<file path="src/rtl/pls_pacer_if.sv">
// Handshake bundle between an event source and the pls_pacer.
// The master raises events; the slave (the pacer) returns paced pulses and status.
interface pls_pacer_if #(
  parameter int pCNT_W = 4
);
  logic              req;
  logic              clr;
  logic              pls;
  logic [pCNT_W-1:0] pending;
  logic              busy;
  logic              ovf;

  modport master (
    output req,
    output clr,
    input  pls,
    input  pending,
    input  busy,
    input  ovf
  );

  modport slave (
    input  req,
    input  clr,
    output pls,
    output pending,
    output busy,
    output ovf
  );
endinterface

</file>
<file path="src/rtl/pls_pacer.sv">
// Sending-domain event pacer: queues requests in a saturating counter and emits
// registered single-cycle pulses spaced at least pGAP clocks apart.
module pls_pacer #(
  parameter int pGAP   = 6,
  parameter int pCNT_W = 4
) (
  input  logic       clk,
  input  logic       rst_n,
  pls_pacer_if.slave bus
);

  localparam int                GAP_W    = $clog2(pGAP);
  localparam logic [GAP_W-1:0]  GAP_LOAD = GAP_W'(pGAP - 1);
  localparam logic [pCNT_W-1:0] PEND_MAX = '1;

  typedef enum logic {
    ST_IDLE,
    ST_GAP
  } state_e;

  state_e             state_q, state_d;
  logic [GAP_W-1:0]   gap_cnt_q, gap_cnt_d;
  logic [pCNT_W-1:0]  pending_q, pending_d;
  logic               pls_q, pls_d;
  logic               ovf_q, ovf_d;
  logic               fire;
  logic               gap_zero;
  logic               drop;

  always_ff @(posedge clk or negedge rst_n) begin
    if (!rst_n) begin
      state_q <= ST_IDLE;
    end else begin
      state_q <= state_d;
    end
  end

  // A GAP that expires with nothing to send falls back to IDLE; a backlog re-fires in place.
  always_comb begin
    state_d = state_q;
    case (state_q)
      ST_IDLE: if (fire) state_d = ST_GAP;
      ST_GAP:  if (gap_zero && !fire) state_d = ST_IDLE;
      default: state_d = ST_IDLE;
    endcase
  end

  always_comb begin
    gap_zero = (gap_cnt_q == '0);
    if (bus.clr) begin
      fire = 1'b0;
    end else if (state_q == ST_IDLE) begin
      fire = bus.req;
    end else begin
      fire = gap_zero && ((pending_q != '0) || bus.req);
    end

    drop = bus.req && !bus.clr && !fire && (pending_q == PEND_MAX);

    pending_d = pending_q;
    if (bus.clr) begin
      pending_d = '0;
    end else if (!drop) begin
      if (bus.req && !fire) begin
        pending_d = pending_q + 1'b1;
      end else if (!bus.req && fire) begin
        pending_d = pending_q - 1'b1;
      end
    end

    ovf_d = bus.clr ? 1'b0 : (ovf_q || drop);

    // The gap counter ignores clr so spacing from the last issued pulse always holds.
    if (fire) begin
      gap_cnt_d = GAP_LOAD;
    end else if (gap_zero) begin
      gap_cnt_d = '0;
    end else begin
      gap_cnt_d = gap_cnt_q - 1'b1;
    end

    pls_d = fire;
  end

  always_ff @(posedge clk or negedge rst_n) begin
    if (!rst_n) begin
      gap_cnt_q <= '0;
      pending_q <= '0;
      pls_q     <= 1'b0;
      ovf_q     <= 1'b0;
    end else begin
      gap_cnt_q <= gap_cnt_d;
      pending_q <= pending_d;
      pls_q     <= pls_d;
      ovf_q     <= ovf_d;
    end
  end

  assign bus.pls     = pls_q;
  assign bus.pending = pending_q;
  assign bus.ovf     = ovf_q;
  assign bus.busy    = (pending_q != '0) || (gap_cnt_q != '0) || pls_q;

endmodule

</file>
<file path="src/flat_wrapper.sv">
// flat-port wrapper written by rule: the top's interface ports become plain ports
module pls_pacer_flat 
#(
  parameter int pGAP   = 6,
  parameter int pCNT_W = 4
)
  (clk, rst_n, bus_req, bus_clr, bus_pls, bus_pending, bus_busy, bus_ovf);
  pls_pacer_if #(.pCNT_W(pCNT_W)) bus_i ();
  input  logic clk;
  input  logic rst_n;
  input wire logic [$bits(bus_i.req)-1:0] bus_req;
  input wire logic [$bits(bus_i.clr)-1:0] bus_clr;
  output wire logic [$bits(bus_i.pls)-1:0] bus_pls;
  output wire logic [$bits(bus_i.pending)-1:0] bus_pending;
  output wire logic [$bits(bus_i.busy)-1:0] bus_busy;
  output wire logic [$bits(bus_i.ovf)-1:0] bus_ovf;
  assign bus_i.req = bus_req;
  assign bus_i.clr = bus_clr;
  assign bus_pls = bus_i.pls;
  assign bus_pending = bus_i.pending;
  assign bus_busy = bus_i.busy;
  assign bus_ovf = bus_i.ovf;
  pls_pacer #(.pGAP(pGAP), .pCNT_W(pCNT_W)) u_core (.clk(clk), .rst_n(rst_n), .bus(bus_i));
endmodule
</file>
<file path="config.mk">
export PLATFORM = ihp-sg13g2
export DESIGN_NAME = pls_pacer_flat
export DESIGN_NICKNAME = d
export VERILOG_FILES = /design/src/rtl/pls_pacer_if.sv /design/src/rtl/pls_pacer.sv /design/src/flat_wrapper.sv
export SDC_FILE = /design/constraint.sdc
export NUM_CORES = 1
export LEC_CHECK = 0
export ABC_AREA = 1
export BUFFER_PORTS_ARGS = -buffer_cell sg13g2_buf_2
export CORE_AREA = 20 20 83 86
export CTS_CLUSTER_SIZE = 5
export DETAILED_ROUTE_END_ITERATION = 7
export DIE_AREA = 0 0 103 106
export SETUP_SLACK_MARGIN = 0.4
export SLEW_MARGIN = 30
export SYNTH_ARGS = -nofsm -noshare
export SYNTH_HDL_FRONTEND = slang
export SYNTH_SLANG_ARGS = --single-unit
</file>
<file path="constraint.sdc">
create_clock -name clk -period 2.96 [get_ports clk]
set_input_delay 0.592 -clock clk [delete_from_list [all_inputs] [get_ports clk]]
set_output_delay 0.592 -clock clk [all_outputs]
set_load 0.02 [all_outputs]
</file>
<file path="ihp-sg13g2_excerpts/config.mk">
# Excerpt of ihp-sg13g2/config.mk
# The design's config.mk overrides what is set with ?=.
export DONT_USE_CELLS += \
sg13g2_lgcp_1 \
sg13g2_sighold \
sg13g2_slgcp_1 \
sg13g2_dfrbp_2
export MIN_ROUTING_LAYER    ?= Metal2
export MAX_ROUTING_LAYER    ?= Metal5
</file>
<file path="ihp-sg13g2_excerpts/tech.lef">
# Excerpt of ihp-sg13g2/lef/sg13g2_tech.lef
LAYER Metal1
  TYPE ROUTING ;
  DIRECTION HORIZONTAL ;
  PITCH 0.42 ;
  WIDTH 0.16 ;
END Metal1
LAYER Metal2
  TYPE ROUTING ;
  DIRECTION VERTICAL ;
  PITCH 0.48 ;
  WIDTH 0.20 ;
END Metal2
LAYER Metal3
  TYPE ROUTING ;
  DIRECTION HORIZONTAL ;
  PITCH 0.42 ;
  WIDTH 0.20 ;
END Metal3
LAYER Metal4
  TYPE ROUTING ;
  DIRECTION VERTICAL ;
  PITCH 0.48 ;
  WIDTH 0.20 ;
END Metal4
LAYER Metal5
  TYPE ROUTING ;
  DIRECTION HORIZONTAL ;
  PITCH 0.42 ;
  WIDTH 0.20 ;
END Metal5
# Excerpt of ihp-sg13g2/lef/sg13g2_stdcell.lef
SITE CoreSite
  CLASS CORE ;
  SIZE 0.48 BY 3.78 ;
END CoreSite
</file>
<file path="ihp-sg13g2_excerpts/setRC.tcl">
# Excerpt of ihp-sg13g2/setRC.tcl
# Resistance in kohm and capacitance in pF, per um of wire. Final timing uses extracted values instead.
set_layer_rc -layer Metal2 -resistance 2.53519E-03 -capacitance 1.69121E-04
set_layer_rc -layer Metal3 -resistance 1.54329E-03 -capacitance 1.82832E-04
set_layer_rc -layer Metal4 -resistance 6.31424E-04 -capacitance 1.66454E-04
set_layer_rc -layer Metal5 -resistance 6.84051E-04 -capacitance 8.57431E-05
set_wire_rc -signal -resistance 2.07259E-03 -capacitance 1.73072E-04
set_wire_rc -clock -resistance 2.48603E-03 -capacitance 1.44812E-04
</file>
<file path="ihp-sg13g2_excerpts/cells.lib">
/* Excerpt of the cell library that the flow read, with its values unchanged. Cells: for some kinds
   of gate, the type with the most total area after synthesis (run 1). It also covers part of the
   worst setup path after synthesis (run 1). Some of that path's arcs have their delay table, in
   full. The other tables are samples, cut to their first index points. Other cells, attributes and
   tables are omitted. */
/* ihp-sg13g2/lib/sg13g2_stdcell_typ_1p20V_25C.lib */
library (sg13g2_stdcell_typ_1p20V_25C) {
  delay_model : table_lookup;
  capacitive_load_unit (1,pf);
  leakage_power_unit : "1pW";
  time_unit : "1ns";
  voltage_unit : "1V";
  input_threshold_pct_fall : 50;
  input_threshold_pct_rise : 50;
  nom_temperature : 25;
  nom_voltage : 1.2;
  output_threshold_pct_fall : 50;
  output_threshold_pct_rise : 50;
  slew_lower_threshold_pct_fall : 20;
  slew_lower_threshold_pct_rise : 20;
  slew_upper_threshold_pct_fall : 80;
  slew_upper_threshold_pct_rise : 80;
  operating_conditions (sg13g2_stdcell_typ_1p20V_25C) {
    process : 1;
    temperature : 25;
    voltage : 1.2;
  }
  power_lut_template (POWER_7x7ds1) {
    variable_1 : input_transition_time;
    variable_2 : total_output_net_capacitance;
  }
  lu_table_template (TIMING_DELAY_7x7ds1) {
    variable_1 : input_net_transition;
    variable_2 : total_output_net_capacitance;
  }
  power_lut_template (passive_POWER_7x1ds1) {
    variable_1 : input_transition_time;
  }
  cell (sg13g2_dfrbpq_1) {
    area : 48.9888;
    cell_leakage_power : 510.516;
    pin (Q) {
      direction : "output";
      function : "IQ";
    }
    pin (CLK) {
      direction : "input";
      capacitance : 0.00276968;
      internal_power () {
        rise_power (passive_POWER_7x1ds1) {
          index_1 ("0.0186, 0.0966");
          values ( \
            "0.0110468, 0.0106605" \
          );
        }
      }
    }
    pin (D) {
      direction : "input";
      capacitance : 0.00141962;
    }
    pin (RESET_B) {
      direction : "input";
      capacitance : 0.00508666;
    }
    ff (IQ,IQN) {
      clear : "RESET_B'";
      clocked_on : "CLK";
      next_state : "D";
    }
  }
  cell (sg13g2_inv_1) {
    area : 5.4432;
    cell_leakage_power : 63.0032;
    pin (Y) {
      direction : "output";
      function : "!(A)";
      timing () {
        related_pin : "A";
        timing_sense : negative_unate;
        timing_type : combinational;
        cell_fall (TIMING_DELAY_7x7ds1) {
          index_1 ("0.0186, 0.0966, 0.174, 0.3294, 0.6408, 1.263, 2.5074");
          index_2 ("0.001, 0.0234, 0.039, 0.0648, 0.108, 0.18, 0.3");
          values ( \
            "0.0198838, 0.0721482, 0.106608, 0.163526, 0.258838, 0.417664, 0.68239", \
            "0.0396842, 0.11785, 0.155482, 0.21366, 0.309006, 0.467732, 0.732414", \
            "0.0504068, 0.151895, 0.196172, 0.259858, 0.357974, 0.517016, 0.781368", \
            "0.0639681, 0.20284, 0.259958, 0.33725, 0.447722, 0.613551, 0.87889", \
            "0.0825663, 0.278092, 0.355484, 0.457674, 0.59548, 0.788178, 1.07181", \
            "0.10692, 0.382434, 0.493138, 0.633677, 0.820791, 1.06594, 1.40599", \
            "0.138582, 0.518518, 0.678865, 0.883179, 1.1421, 1.4823, 1.92415" \
          );
        }
      }
    }
    pin (A) {
      direction : "input";
      capacitance : 0.00286745;
    }
  }
  cell (sg13g2_nand2_1) {
    area : 7.2576;
    cell_leakage_power : 81.2456;
    pin (Y) {
      direction : "output";
      function : "!(A*B)";
      timing () {
        related_pin : "A";
        timing_sense : negative_unate;
        timing_type : combinational;
        cell_rise (TIMING_DELAY_7x7ds1) {
          index_1 ("0.0186, 0.0966, 0.174, 0.3294, 0.6408, 1.263, 2.5074");
          index_2 ("0.001, 0.0234, 0.039, 0.0648, 0.108, 0.18, 0.3");
          values ( \
            "0.022718, 0.0868603, 0.130096, 0.20142, 0.320847, 0.520133, 0.85146", \
            "0.0437056, 0.129513, 0.174291, 0.246105, 0.365471, 0.565524, 0.89649", \
            "0.0541793, 0.163308, 0.213434, 0.287968, 0.407899, 0.606988, 0.938816", \
            "0.0673349, 0.215685, 0.278617, 0.36541, 0.493274, 0.695091, 1.0268", \
            "0.0822709, 0.29173, 0.37664, 0.49014, 0.644312, 0.865312, 1.20561", \
            "0.0964593, 0.388683, 0.511224, 0.665425, 0.871485, 1.1448, 1.53076", \
            "0.10454, 0.507495, 0.681373, 0.905076, 1.19194, 1.56387, 2.05647" \
          );
        }
      }
      internal_power () {
        related_pin : "B";
        rise_power (POWER_7x7ds1) {
          index_1 ("0.0186, 0.0966");
          index_2 ("0.001, 0.0234, 0.039");
          values ( \
            "0.00191815, 0.00206323, 0.00203896", \
            "0.00176814, 0.00192937, 0.00193448" \
          );
        }
      }
    }
    pin (A) {
      direction : "input";
      capacitance : 0.00288593;
    }
    pin (B) {
      direction : "input";
      capacitance : 0.00297812;
    }
  }
  cell (sg13g2_nor2_2) {
    area : 10.8864;
    cell_leakage_power : 165.861;
    pin (Y) {
      direction : "output";
      function : "!(A+B)";
    }
    pin (A) {
      direction : "input";
      capacitance : 0.00580332;
    }
    pin (B) {
      direction : "input";
      capacitance : 0.00560432;
    }
  }
  cell (sg13g2_o21ai_1) {
    area : 9.072;
    cell_leakage_power : 126.64;
    pin (Y) {
      direction : "output";
      function : "!((A1+A2)*B1)";
    }
    pin (A1) {
      direction : "input";
      capacitance : 0.00337155;
    }
    pin (A2) {
      direction : "input";
      capacitance : 0.0033406;
    }
    pin (B1) {
      direction : "input";
      capacitance : 0.00320963;
    }
  }
}
</file>
### Use of the excerpt's cells after synthesis (run 1)

Instances and area:

| cell | count | area (µm²) |
|---|---|---|
| dfrbpq_1 | 10 | 489.9 |
| nand2_1 | 13 | 94.3 |
| inv_1 | 12 | 65.3 |
| o21ai_1 | 7 | 63.5 |
| nor2_2 | 3 | 32.7 |
| other types (13) | 26 | 274.0 |
| total | 71 | 1,019.7 |

### Worst setup path after synthesis (run 1), arc by arc

Ideal clock, no wire load.

| launch | value |
|---|---|
| kind | input to register |
| arrival at the input port | 0.5920 ns |

Arc by arc:

| cell | pins | transitions | input slew (ns) | fanout | load (pF) | arc delay (ns) |
|---|---|---|---|---|---|---|
| inv_1 | A to Y | rise to fall | 0.0000 | 3 | 0.0120 | 0.0378 |
| a21oi_2 | A2 to Y | fall to rise | 0.0388 | 7 | 0.0284 | 0.1395 |
| nand2_2 | A to Y | rise to fall | 0.1424 | 2 | 0.0088 | 0.0786 |
| a21oi_2 | A1 to Y | fall to rise | 0.0589 | 3 | 0.0110 | 0.0858 |
| nand2_2 | A to Y | rise to fall | 0.0783 | 2 | 0.0057 | 0.0557 |
| nand2_1 | A to Y | fall to rise | 0.0404 | 1 | 0.0029 | 0.0346 |
| nand2_1 | A to Y | rise to fall | 0.0380 | 1 | 0.0028 | 0.0439 |
| nand3_1 | A to Y | fall to rise | 0.0326 | 1 | 0.0029 | 0.0356 |
| nand2_1 | A to Y | rise to fall | 0.0366 | 1 | 0.0014 | 0.0373 |

| at the end point | value |
|---|---|
| arrival time | 1.1410 ns |
| data required time | 2.8405 ns |
| setup slack | 1.6995 ns |

==> run_results.csv, run 1 <==
group,metric,value,unit
logic_synthesis,yosys_warnings,1,
floorplan,rows,16,
logic_synthesis,synthTopCellsByArea,"dfrbpq_1 48%, nand2_1 9.3%, inv_1 6.4%",
timing,min_period,1450,ps
clock_network,h-tree-depth,1,
global_routing,grt_max_degree,8,
routing,route.vias.total,462,
timing,fmaxAchievable,692,MHz
global_routing,antenna_found_initial,0,
timing,rsz0062_at_grt,"no",
timing,hold_viol,0,
layout,final_cell_area,1140,um^2
global_routing,grt_usage,2.46,%
routing,drt.antenna.violating_nets,0,
layout,drive_above_1_share,28.2,%
clock_network,cts_hold_buffers,0,
pwr,power_frac_comb,36.5,%
logic_synthesis,syn_area_per_cell,14.4,um^2
pwr,power_density,450,nW/um^2
critical_path,end_kind,"output pin",
hold_path,hp-class,"reg2reg",
critical_path,path_class,"reg2out",
critical_path,critPathSlowestCell,"dfrbpq_1",
clock_network,cts_tree,"done",
clock_network,clkLatencyLatePin,160,ps
logic_synthesis,synth_top_area_share,48.0,%
routing,viasPerCell,5.44,
critical_path,critical-path-max-stage-delay,230,ps
timing,max_slew_margin,91.8,%
critical_path,rr_endpoint,"u_core.bus.pending[3]",
routing,wirelength,1.67,mm
timing,drv_fanout,0,
critical_path,r2r-start,"u_core.gap_cnt_q[2]",
floorplan,die_width,103,um
timing,skew,3.54,ps
timing,period_share,48.9,%
routing,drc_errors,0,
global_routing,grt_pass1_wl,2.84,mm
timing,finalMaxSlewViolations,0,
logic_synthesis,synthDistinctLibCells,18,
critical_path,reg2reg_slack,1820,ps
floorplan,die-area,10900,um^2
critical_path,crit_arrival,850,ps
clock_network,cts.clk_slew.worst_paths,50,ps
logic_synthesis,ys_seq_area_share,48.0,%
routing,first_iter_violations,22,
logic_synthesis,netlist_area,1020,um^2
floorplan,start_util,27.0,%
pwr,vdd_drop_max,4770,uV
clock_network,postCtsSetupBuffers,0,
place,port_buffers,10,
floorplan,io_pins,11,
critical_path,worst_ep_required_time,2370,ps
timing,setup_viol,0,
pwr,switchingPower,169,uW
routing,dr.pass1.iters,4,
critical_path,cp_max_fo,5,
global_routing,grt_pass1_vias,473,
floorplan,coreArea,3770,um^2
pwr,p_leak,0.167,uW
pwr,pwr-share-seq,54.4,%
place,place_hpwl,1.39,mm
layout,nets,91,
floorplan,tap_cells,0,
pwr,p_clk_share,9.1,%
critical_path,crit_start,"u_core.bus.pending[0]",
pwr,switching_share,32.8,%
global_routing,overflow,0,
critical_path,critical_path_depth,3,
layout,num_antenna_cells,0,
hold_path,min-delay-start,"u_core.bus.ovf",
timing,finalSetupTns,0,ps
timing,tightest_slew,205,ps
layout,num-fill-cells,267,
critical_path,path_delay_family,"simple AND/OR/NAND/NOR gates",
floorplan,fp.dieH,106,um
pwr,totalPowerFinal,516,uW
logic_synthesis,synthCells,71,
critical_path,start_kind,"flip-flop",
pwr,p_int,346,uW
place,placed_area,1120,um^2
critical_path,worst-r2r-cell-count,11,
run,maxCapViolations,0,
clock_network,cts_resized,0,
place,place.gp.congestion,0.497,
logic_synthesis,ys_seq_elements,10,
layout,area_growth,12.3,%
clock_network,cts_sinks,10,
outcome,status,"finished, final reports clean",
critical_path,cp.buffers_inverters,1,
critical_path,critPathCapture,"bus_busy",
logic_synthesis,syn_nets,75,
logic_synthesis,yosys.area.top_type,"dfrbpq_1",
clock_network,cts-buffers-inserted,3,
routing,wl_per_cell,19.7,um
clock_network,cts_max_path_buffers,2,
critical_path,path_cells,"nor4_1, nand3b_1, buf_2",
clock_network,root_buffer,"buf_2",
-- tightest hold or removal path, stage by stage, from the launching register on --
cell	delay, ps
dfrbpq_1	190
inv_1	40
o21ai_1	50
-- cell families after synthesis --
group           Yosys count  synth area share, %
xor+xnor                  1                 1.42
simple gates             37                 32.4
buf+inv                  13                 8.19
flops                    10                 48.0
compound gates           10                 9.96
-- cells in the final DEF (no fill, tap or decap), drive strengths merged, types with 2 or more instances in the layout --
master,count
a21oi,3
buf,14
dfrbpq,10
inv,13
nand2,18
nand2b,2
nand3,5
nor2,6
nor4,2
o21ai,7
-- synth_stat cells --
cell	count
nand4_1	1
inv_1	12
inv_8	1
nand3_1	5
nand3b_1	1
o21ai_1	7
a21oi_2	2
a21oi_1	1
nor2_1	3
nand2b_1	2
dfrbpq_1	10
or2_1	1
xnor2_1	1
nor2_2	3
nand2_2	5
nand2_1	13
nor2b_1	1
nor4_1	2
-- sequential cells by signal (all words and copies together), names as in the netlist --
signal and cells:
u_core.gap_cnt_q 3, u_core.bus.ovf 1, u_core.state_q 1, u_core.bus.pls 1, u_core.bus.pending 4
-- worst min path at each step --
stage / cells after the start / endpoint
after floorplan: 1 / u_core.gap_cnt_q[0]
after global placement: 2 / u_core.bus.ovf
after detailed placement: 2 / u_core.bus.ovf
after CTS: 2 / u_core.bus.ovf
after global routing: 1 / u_core.gap_cnt_q[0]
final: 2 / u_core.bus.ovf
-- per-stage QoR --
stage | hold slack, ps | utilization [%] | setup WS (ps) | cells
2_1_floorplan | 282 | - | 1700 | 71
3_3_place_gp | 289 | 29.6 | 1510 | 82
3_5_place_dp | 293 | 29.6 | 1460 | 82
4_1_cts | 310 | 30.3 | 1470 | 85
5_1_grt | 333 | 30.3 | 1400 | 85
6_report | 302 | 30.3 | 1510 | 85
-- power groups by stage --
stage | Clock, uW | Combinational, uW | Sequential [uW]
after floorplan | 0 | 127 | 293
after global routing | 52.1 | 212 | 286
after CTS | 48.7 | 191 | 282
after detailed placement | 0 | 190 | 285
final | 46.8 | 188 | 281
after global placement | 0 | 184 | 284
-- metal layers --
layer	part of all wire [%]	vias up	track usage [%]	wire (um)
Metal5	0	-	0	0
Metal1	-	265	-	-
Metal2	50	192	5.75	843
Metal4	0.90	0	0	15
Metal3	49	5	4.28	816
-- layout make-up --
| cell class | instances | area, um^2 | share of cell area (%) |
|---|---|---|---|
| clock buffer | 3 | 27.2 | 2.38 |
| sequential | 10 | 490 | 42.8 |
| inverter | 13 | 83.5 | 7.29 |
| timing repair buffer | 11 | 98.0 | 8.56 |
| multi-input combinational | 48 | 446 | 39.0 |
(Power assumes the default switching activity.)
==> run 2, diff against run 1 <==
==> constraint.sdc (replaced) <==
create_clock -name clk -period 1.2 [get_ports clk]
set_input_delay 0.24 -clock clk [delete_from_list [all_inputs] [get_ports clk]]
set_output_delay 0.24 -clock clk [all_outputs]
set_load 0.02 [all_outputs]
==> run_results.csv, run 2 (synthesis results as in run 1) <==
group,metric,value,unit
hold_path,hp-class,"in2reg",
timing,skew,8.02,ps
critical_path,rr_endpoint,"u_core.bus.pending[2]",
clock_network,root_buffer,"buf_2",
timing,tightest_slew,173,ps
critical_path,crit_arrival,1140,ps
routing,dr.pass1.iters,4,
routing,viasPerCell,5.34,
routing,first_iter_violations,42,
global_routing,grt_max_degree,8,
global_routing,overflow,0,
pwr,switchingPower,472,uW
pwr,power_frac_comb,42.6,%
clock_network,cts_hold_buffers,0,
clock_network,cts.clk_slew.worst_paths,60,ps
pwr,switching_share,32.8,%
global_routing,grt_pass1_vias,545,
floorplan,die_width,103,um
routing,drt.antenna.violating_nets,0,
layout,num_antenna_cells,0,
outcome,status,"finished, final reports clean",
layout,layout_common_cells,"13 x nand2_1, 13 x buf_1, 12 x buf_2",
hold_path,min-delay-start,"bus_clr",
timing,fmaxAchievable,905,MHz
pwr,p_leak,0.159,uW
timing,postLayoutSetupSlackWorst,95.2,ps
timing,finalMaxSlewViolations,0,
pwr,power_density,1100,nW/um^2
place,place.gp.congestion,0.487,
pwr,vdd_drop_max,3360,uV
critical_path,worst_ep_required_time,1240,ps
floorplan,fp.dieH,106,um
floorplan,coreArea,3770,um^2
place,place_hpwl,1.34,mm
clock_network,cts_tree,"done",
pwr,p_int,969,uW
timing,setup_viol,0,
global_routing,grt_pass1_wl,3.08,mm
critical_path,r2r-start,"u_core.gap_cnt_q[2]",
global_routing,grt_usage,2.55,%
pwr,pwr-share-seq,48.6,%
timing,period_share,92.1,%
layout,nets,104,
clock_network,cts-buffers-inserted,3,
floorplan,tap_cells,0,
clock_network,cts_sinks,10,
routing,wl_per_cell,19.1,um
layout,largest_reg_flops,4,
timing,timing.hold.ws,257,ps
routing,wirelength,1.89,mm
clock_network,cts_max_path_buffers,2,
timing,min_period,1100,ps
critical_path,cp_max_fo,7,
floorplan,die-area,10900,um^2
hold_path,hold_depth,2,
timing,drv_fanout,0,
hold_path,worstHoldEndpoint,"u_core.bus.ovf",
floorplan,start_util,27.0,%
routing,drc_errors,0,
critical_path,start_kind,"flip-flop",
layout,drive_above_1_share,35.4,%
place,port_buffers,10,
floorplan,rows,16,
timing,rsz0062_at_grt,"yes",
timing,finalSetupTns,0,ps
timing,hold_viol,0,
timing,max_slew_margin,93.1,%
place,post-place-ws,98.6,ps
critical_path,path_class,"reg2reg",
run,maxCapViolations,0,
critical_path,worst-r2r-cell-count,10,
pwr,p_clk_share,8.8,%
routing,route.vias.total,529,
floorplan,io_pins,11,
clock_network,h-tree-depth,1,
layout,area_growth,29.0,%
critical_path,end_kind,"flip-flop",
critical_path,reg2reg_slack,100,ps
global_routing,antenna_found_initial,0,
clock_network,clkLatencyLatePin,160,ps
==> run 2: cell types whose count changed in the layout (fill, tap and decap cells not counted), sizes merged <==
cell and change:
buf +14
==> run 2: through the flow <==
step	utilization, %	cell area (um^2)	std cells	total power (uW)
finish	34.9	1320	99	1440
global route	34.9	1320	99	1540
floorplan	-	1030	71	1040
global placement	29.8	1120	82	1170
CTS	32.5	1230	93	1360
detailed placement	29.8	1120	82	1180
==> run 2: timing repair <==
action | in CTS | in global routing
pin swaps | 4 | 1
setup buffers | 7 | 6
gates resized for setup | 4 | 7
endpoints found under the setup margin | 11 | 13
==> run 2: worst max-delay path, cell delays in order, from the launching register on <==
cell and delay, ps:
dfrbpq_2 230, inv_8 30, nand2_2 40, nand2_2 60
a21oi_2 150, nor2_1 60, nand2_1 50, nand2_2 70
nor2_2 110, nand3_1 120, o21ai_1 60
==> run 2: routing by layer <==
metal | share of wire (%) | track usage, % | wire [um]
Metal2 | 51 | 5.98 | 967
Metal3 | 48 | 4.44 | 905
Metal4 | 0.90 | 0 | 17
Metal5 | 0 | 0 | 0
==> run 2: power groups by stage <==
stage	clock network [uW]	logic, uW	registers (uW)
after floorplan	0	312	731
after global placement	0	459	710
after detailed placement	0	464	712
after CTS	132	522	702
after global routing	144	685	710
final	127	614	700
==> run 2: worst max-delay path by stage <==
stage	startpoint	to	slack (ps)
after floorplan	u_core.gap_cnt_q[2]	u_core.bus.pending[3]	230
after global placement	bus_clr	u_core.bus.pending[2]	120
after detailed placement	bus_clr	u_core.bus.pending[2]	100
after CTS	u_core.gap_cnt_q[2]	u_core.bus.pending[2]	160
after global routing	u_core.gap_cnt_q[2]	u_core.bus.pending[2]	20
final	u_core.gap_cnt_q[2]	u_core.bus.pending[2]	100
==> run 2: layout make-up <==
| type | instances | area (um^2) |
|---|---|---|
| Clock buffer | 4 | 34.5 |
| Fill cell | 262 | 2460 |
| Timing Repair Buffer | 24 | 230 |
| Sequential cell | 10 | 499 |
| Multi-Input combinational cell | 48 | 466 |
| Inverter | 13 | 85.3 |
==> run 3, diff against run 2 <==
--- a/config.mk
+++ b/config.mk
@@ -11,7 +11,6 @@
 export CTS_CLUSTER_SIZE = 5
 export DETAILED_ROUTE_END_ITERATION = 7
 export DIE_AREA = 0 0 103 106
-export SETUP_SLACK_MARGIN = 0.4
 export SLEW_MARGIN = 30
 export SYNTH_ARGS = -nofsm -noshare
 export SYNTH_HDL_FRONTEND = slang
==> run_results.csv, run 3 (synthesis results as in run 1) <==
group,metric,value,unit
routing,dr.pass1.iters,4,
floorplan,rows,16,
floorplan,coreArea,3770,um^2
pwr,vdd_drop_max,12100,uV
clock_network,root_buffer,"buf_2",
floorplan,die_width,103,um
timing,hold_viol,0,
critical_path,critPathCapture,"bus_busy",
critical_path,rr_endpoint,"u_core.bus.pending[2]",
layout,layout_commonest_cell,"buf_2",
pwr,power_density,1120,nW/um^2
global_routing,grt_usage,2.48,%
critical_path,end_kind,"output pin",
critical_path,worst-r2r-cell-count,10,
timing,rsz0062_at_grt,"yes",
critical_path,crit_arrival,890,ps
routing,top_layer,"Metal4",
clock_network,h-tree-depth,1,
pwr,p_leak,0.165,uW
timing,skew,0.0955,ps
clock_network,cts_sinks,10,
layout,drive_above_1_share,33.0,%
timing,period_share,94.2,%
clock_network,cts_max_path_buffers,2,
layout,nets,94,
timing,setup_viol,0,
timing,fmaxAchievable,884,MHz
routing,route.metal4.wl,23,um
routing,metal2_length,854,um
floorplan,die-area,10900,um^2
place,place_hpwl,1.38,mm
routing,drc_errors,0,
layout,area_growth,15.7,%
layout,num_antenna_cells,0,
global_routing,overflow,0,
layout,layout_common_cells,"13 x buf_2, 12 x inv_1, 12 x nand2_1",
layout,final_cell_area,1180,um^2
routing,wirelength,1.73,mm
timing,drv_fanout,0,
routing,drt.antenna.violating_nets,0,
routing,route.vias.total,488,
routing,viasPerCell,5.55,
critical_path,crit_start,"u_core.bus.pending[0]",
global_routing,antenna_found_initial,0,
pwr,totalPowerFinal,1320,uW
floorplan,start_util,27.0,%
routing,wl_metal3,849,um
clock_network,clkLatencyLatePin,160,ps
critical_path,worst_ep_required_time,960,ps
timing,finalSetupTns,0,ps
clock_network,cts_tree,"done",
place,place.gp.congestion,0.503,
place,port_buffers,10,
layout,largest_reg_flops,4,
floorplan,tap_cells,0,
timing,postLayoutSetupSlackWorst,69.1,ps
floorplan,io_pins,11,
critical_path,start_kind,"flip-flop",
critical_path,path_class,"reg2out",
timing,max_slew_margin,90.9,%
timing,min_period,1130,ps
clock_network,cts-buffers-inserted,3,
hold_path,hp-class,"in2async",
run,maxCapViolations,0,
critical_path,cp_max_fo,5,
timing,tightest_slew,229,ps
place,post-place-ws,87.7,ps
place,placed_area,1120,um^2
global_routing,grt_pass1_vias,511,
routing,first_iter_violations,38,
critical_path,reg2reg_slack,70,ps
timing,timing.hold.ws,260,ps
critical_path,r2r-start,"u_core.gap_cnt_q[0]",
routing,wl_per_cell,19.6,um
floorplan,fp.dieH,106,um
clock_network,cts.clk_slew.worst_paths,60,ps
clock_network,cts_hold_buffers,0,
outcome,status,"finished, final reports clean",
global_routing,grt_max_degree,9,
timing,finalMaxSlewViolations,0,
global_routing,grt_pass1_wl,2.92,mm
run 3: cell types whose count changed in the layout (fill, tap and decap cells not counted), sizes merged:
cell  before  now
buf       28   17
run 3: power by group:
part | internal [uW] | switching (uW)
registers | 628 | 76.5
clock network | 49.7 | 66.1
logic | 203 | 296
run 3: repair_timing:
item,CTS,global route
endpoints found under the setup margin,0,4
setup buffers,0,3
resized for setup,0,5
run 3: how the worst min path moves through the flow:
stage                          end  cells after the start                start
2_1_floorplan  u_core.gap_cnt_q[0]                      1  u_core.gap_cnt_q[0]
3_3_place_gp        u_core.bus.ovf                      2       u_core.bus.ovf
3_5_place_dp   u_core.gap_cnt_q[0]                      1  u_core.gap_cnt_q[0]
4_1_cts             u_core.state_q                      1                rst_n
5_1_grt             u_core.state_q                      1                rst_n
6_report            u_core.state_q                      1                rst_n
run 3: cell type report:
type | instances | area, um^2
timing repair buffer | 14 | 120
multi-input combinational | 48 | 454
sequential | 10 | 495
fill | 269 | 2590
inverter | 13 | 83.5
clock buffer | 3 | 27.2
run 3: layer usage:
metal	up-vias	global-route usage (%)
Metal1	271	-
Metal2	208	5.70
Metal3	9	4.38
Metal4	0	0
Metal5	-	0
run 3: metrics by stage:
step                util [%]  std cells
global route            31.3         88
global placement        29.6         82
floorplan                  -         71
finish                  31.3         88
detailed placement      29.6         82
CTS                     30.3         85
run 3: critical path, stage by stage (launching register included):
cell and delay [ps]:
dfrbpq_1 240, nor4_1 250, nand3b_1 130, buf_2 120
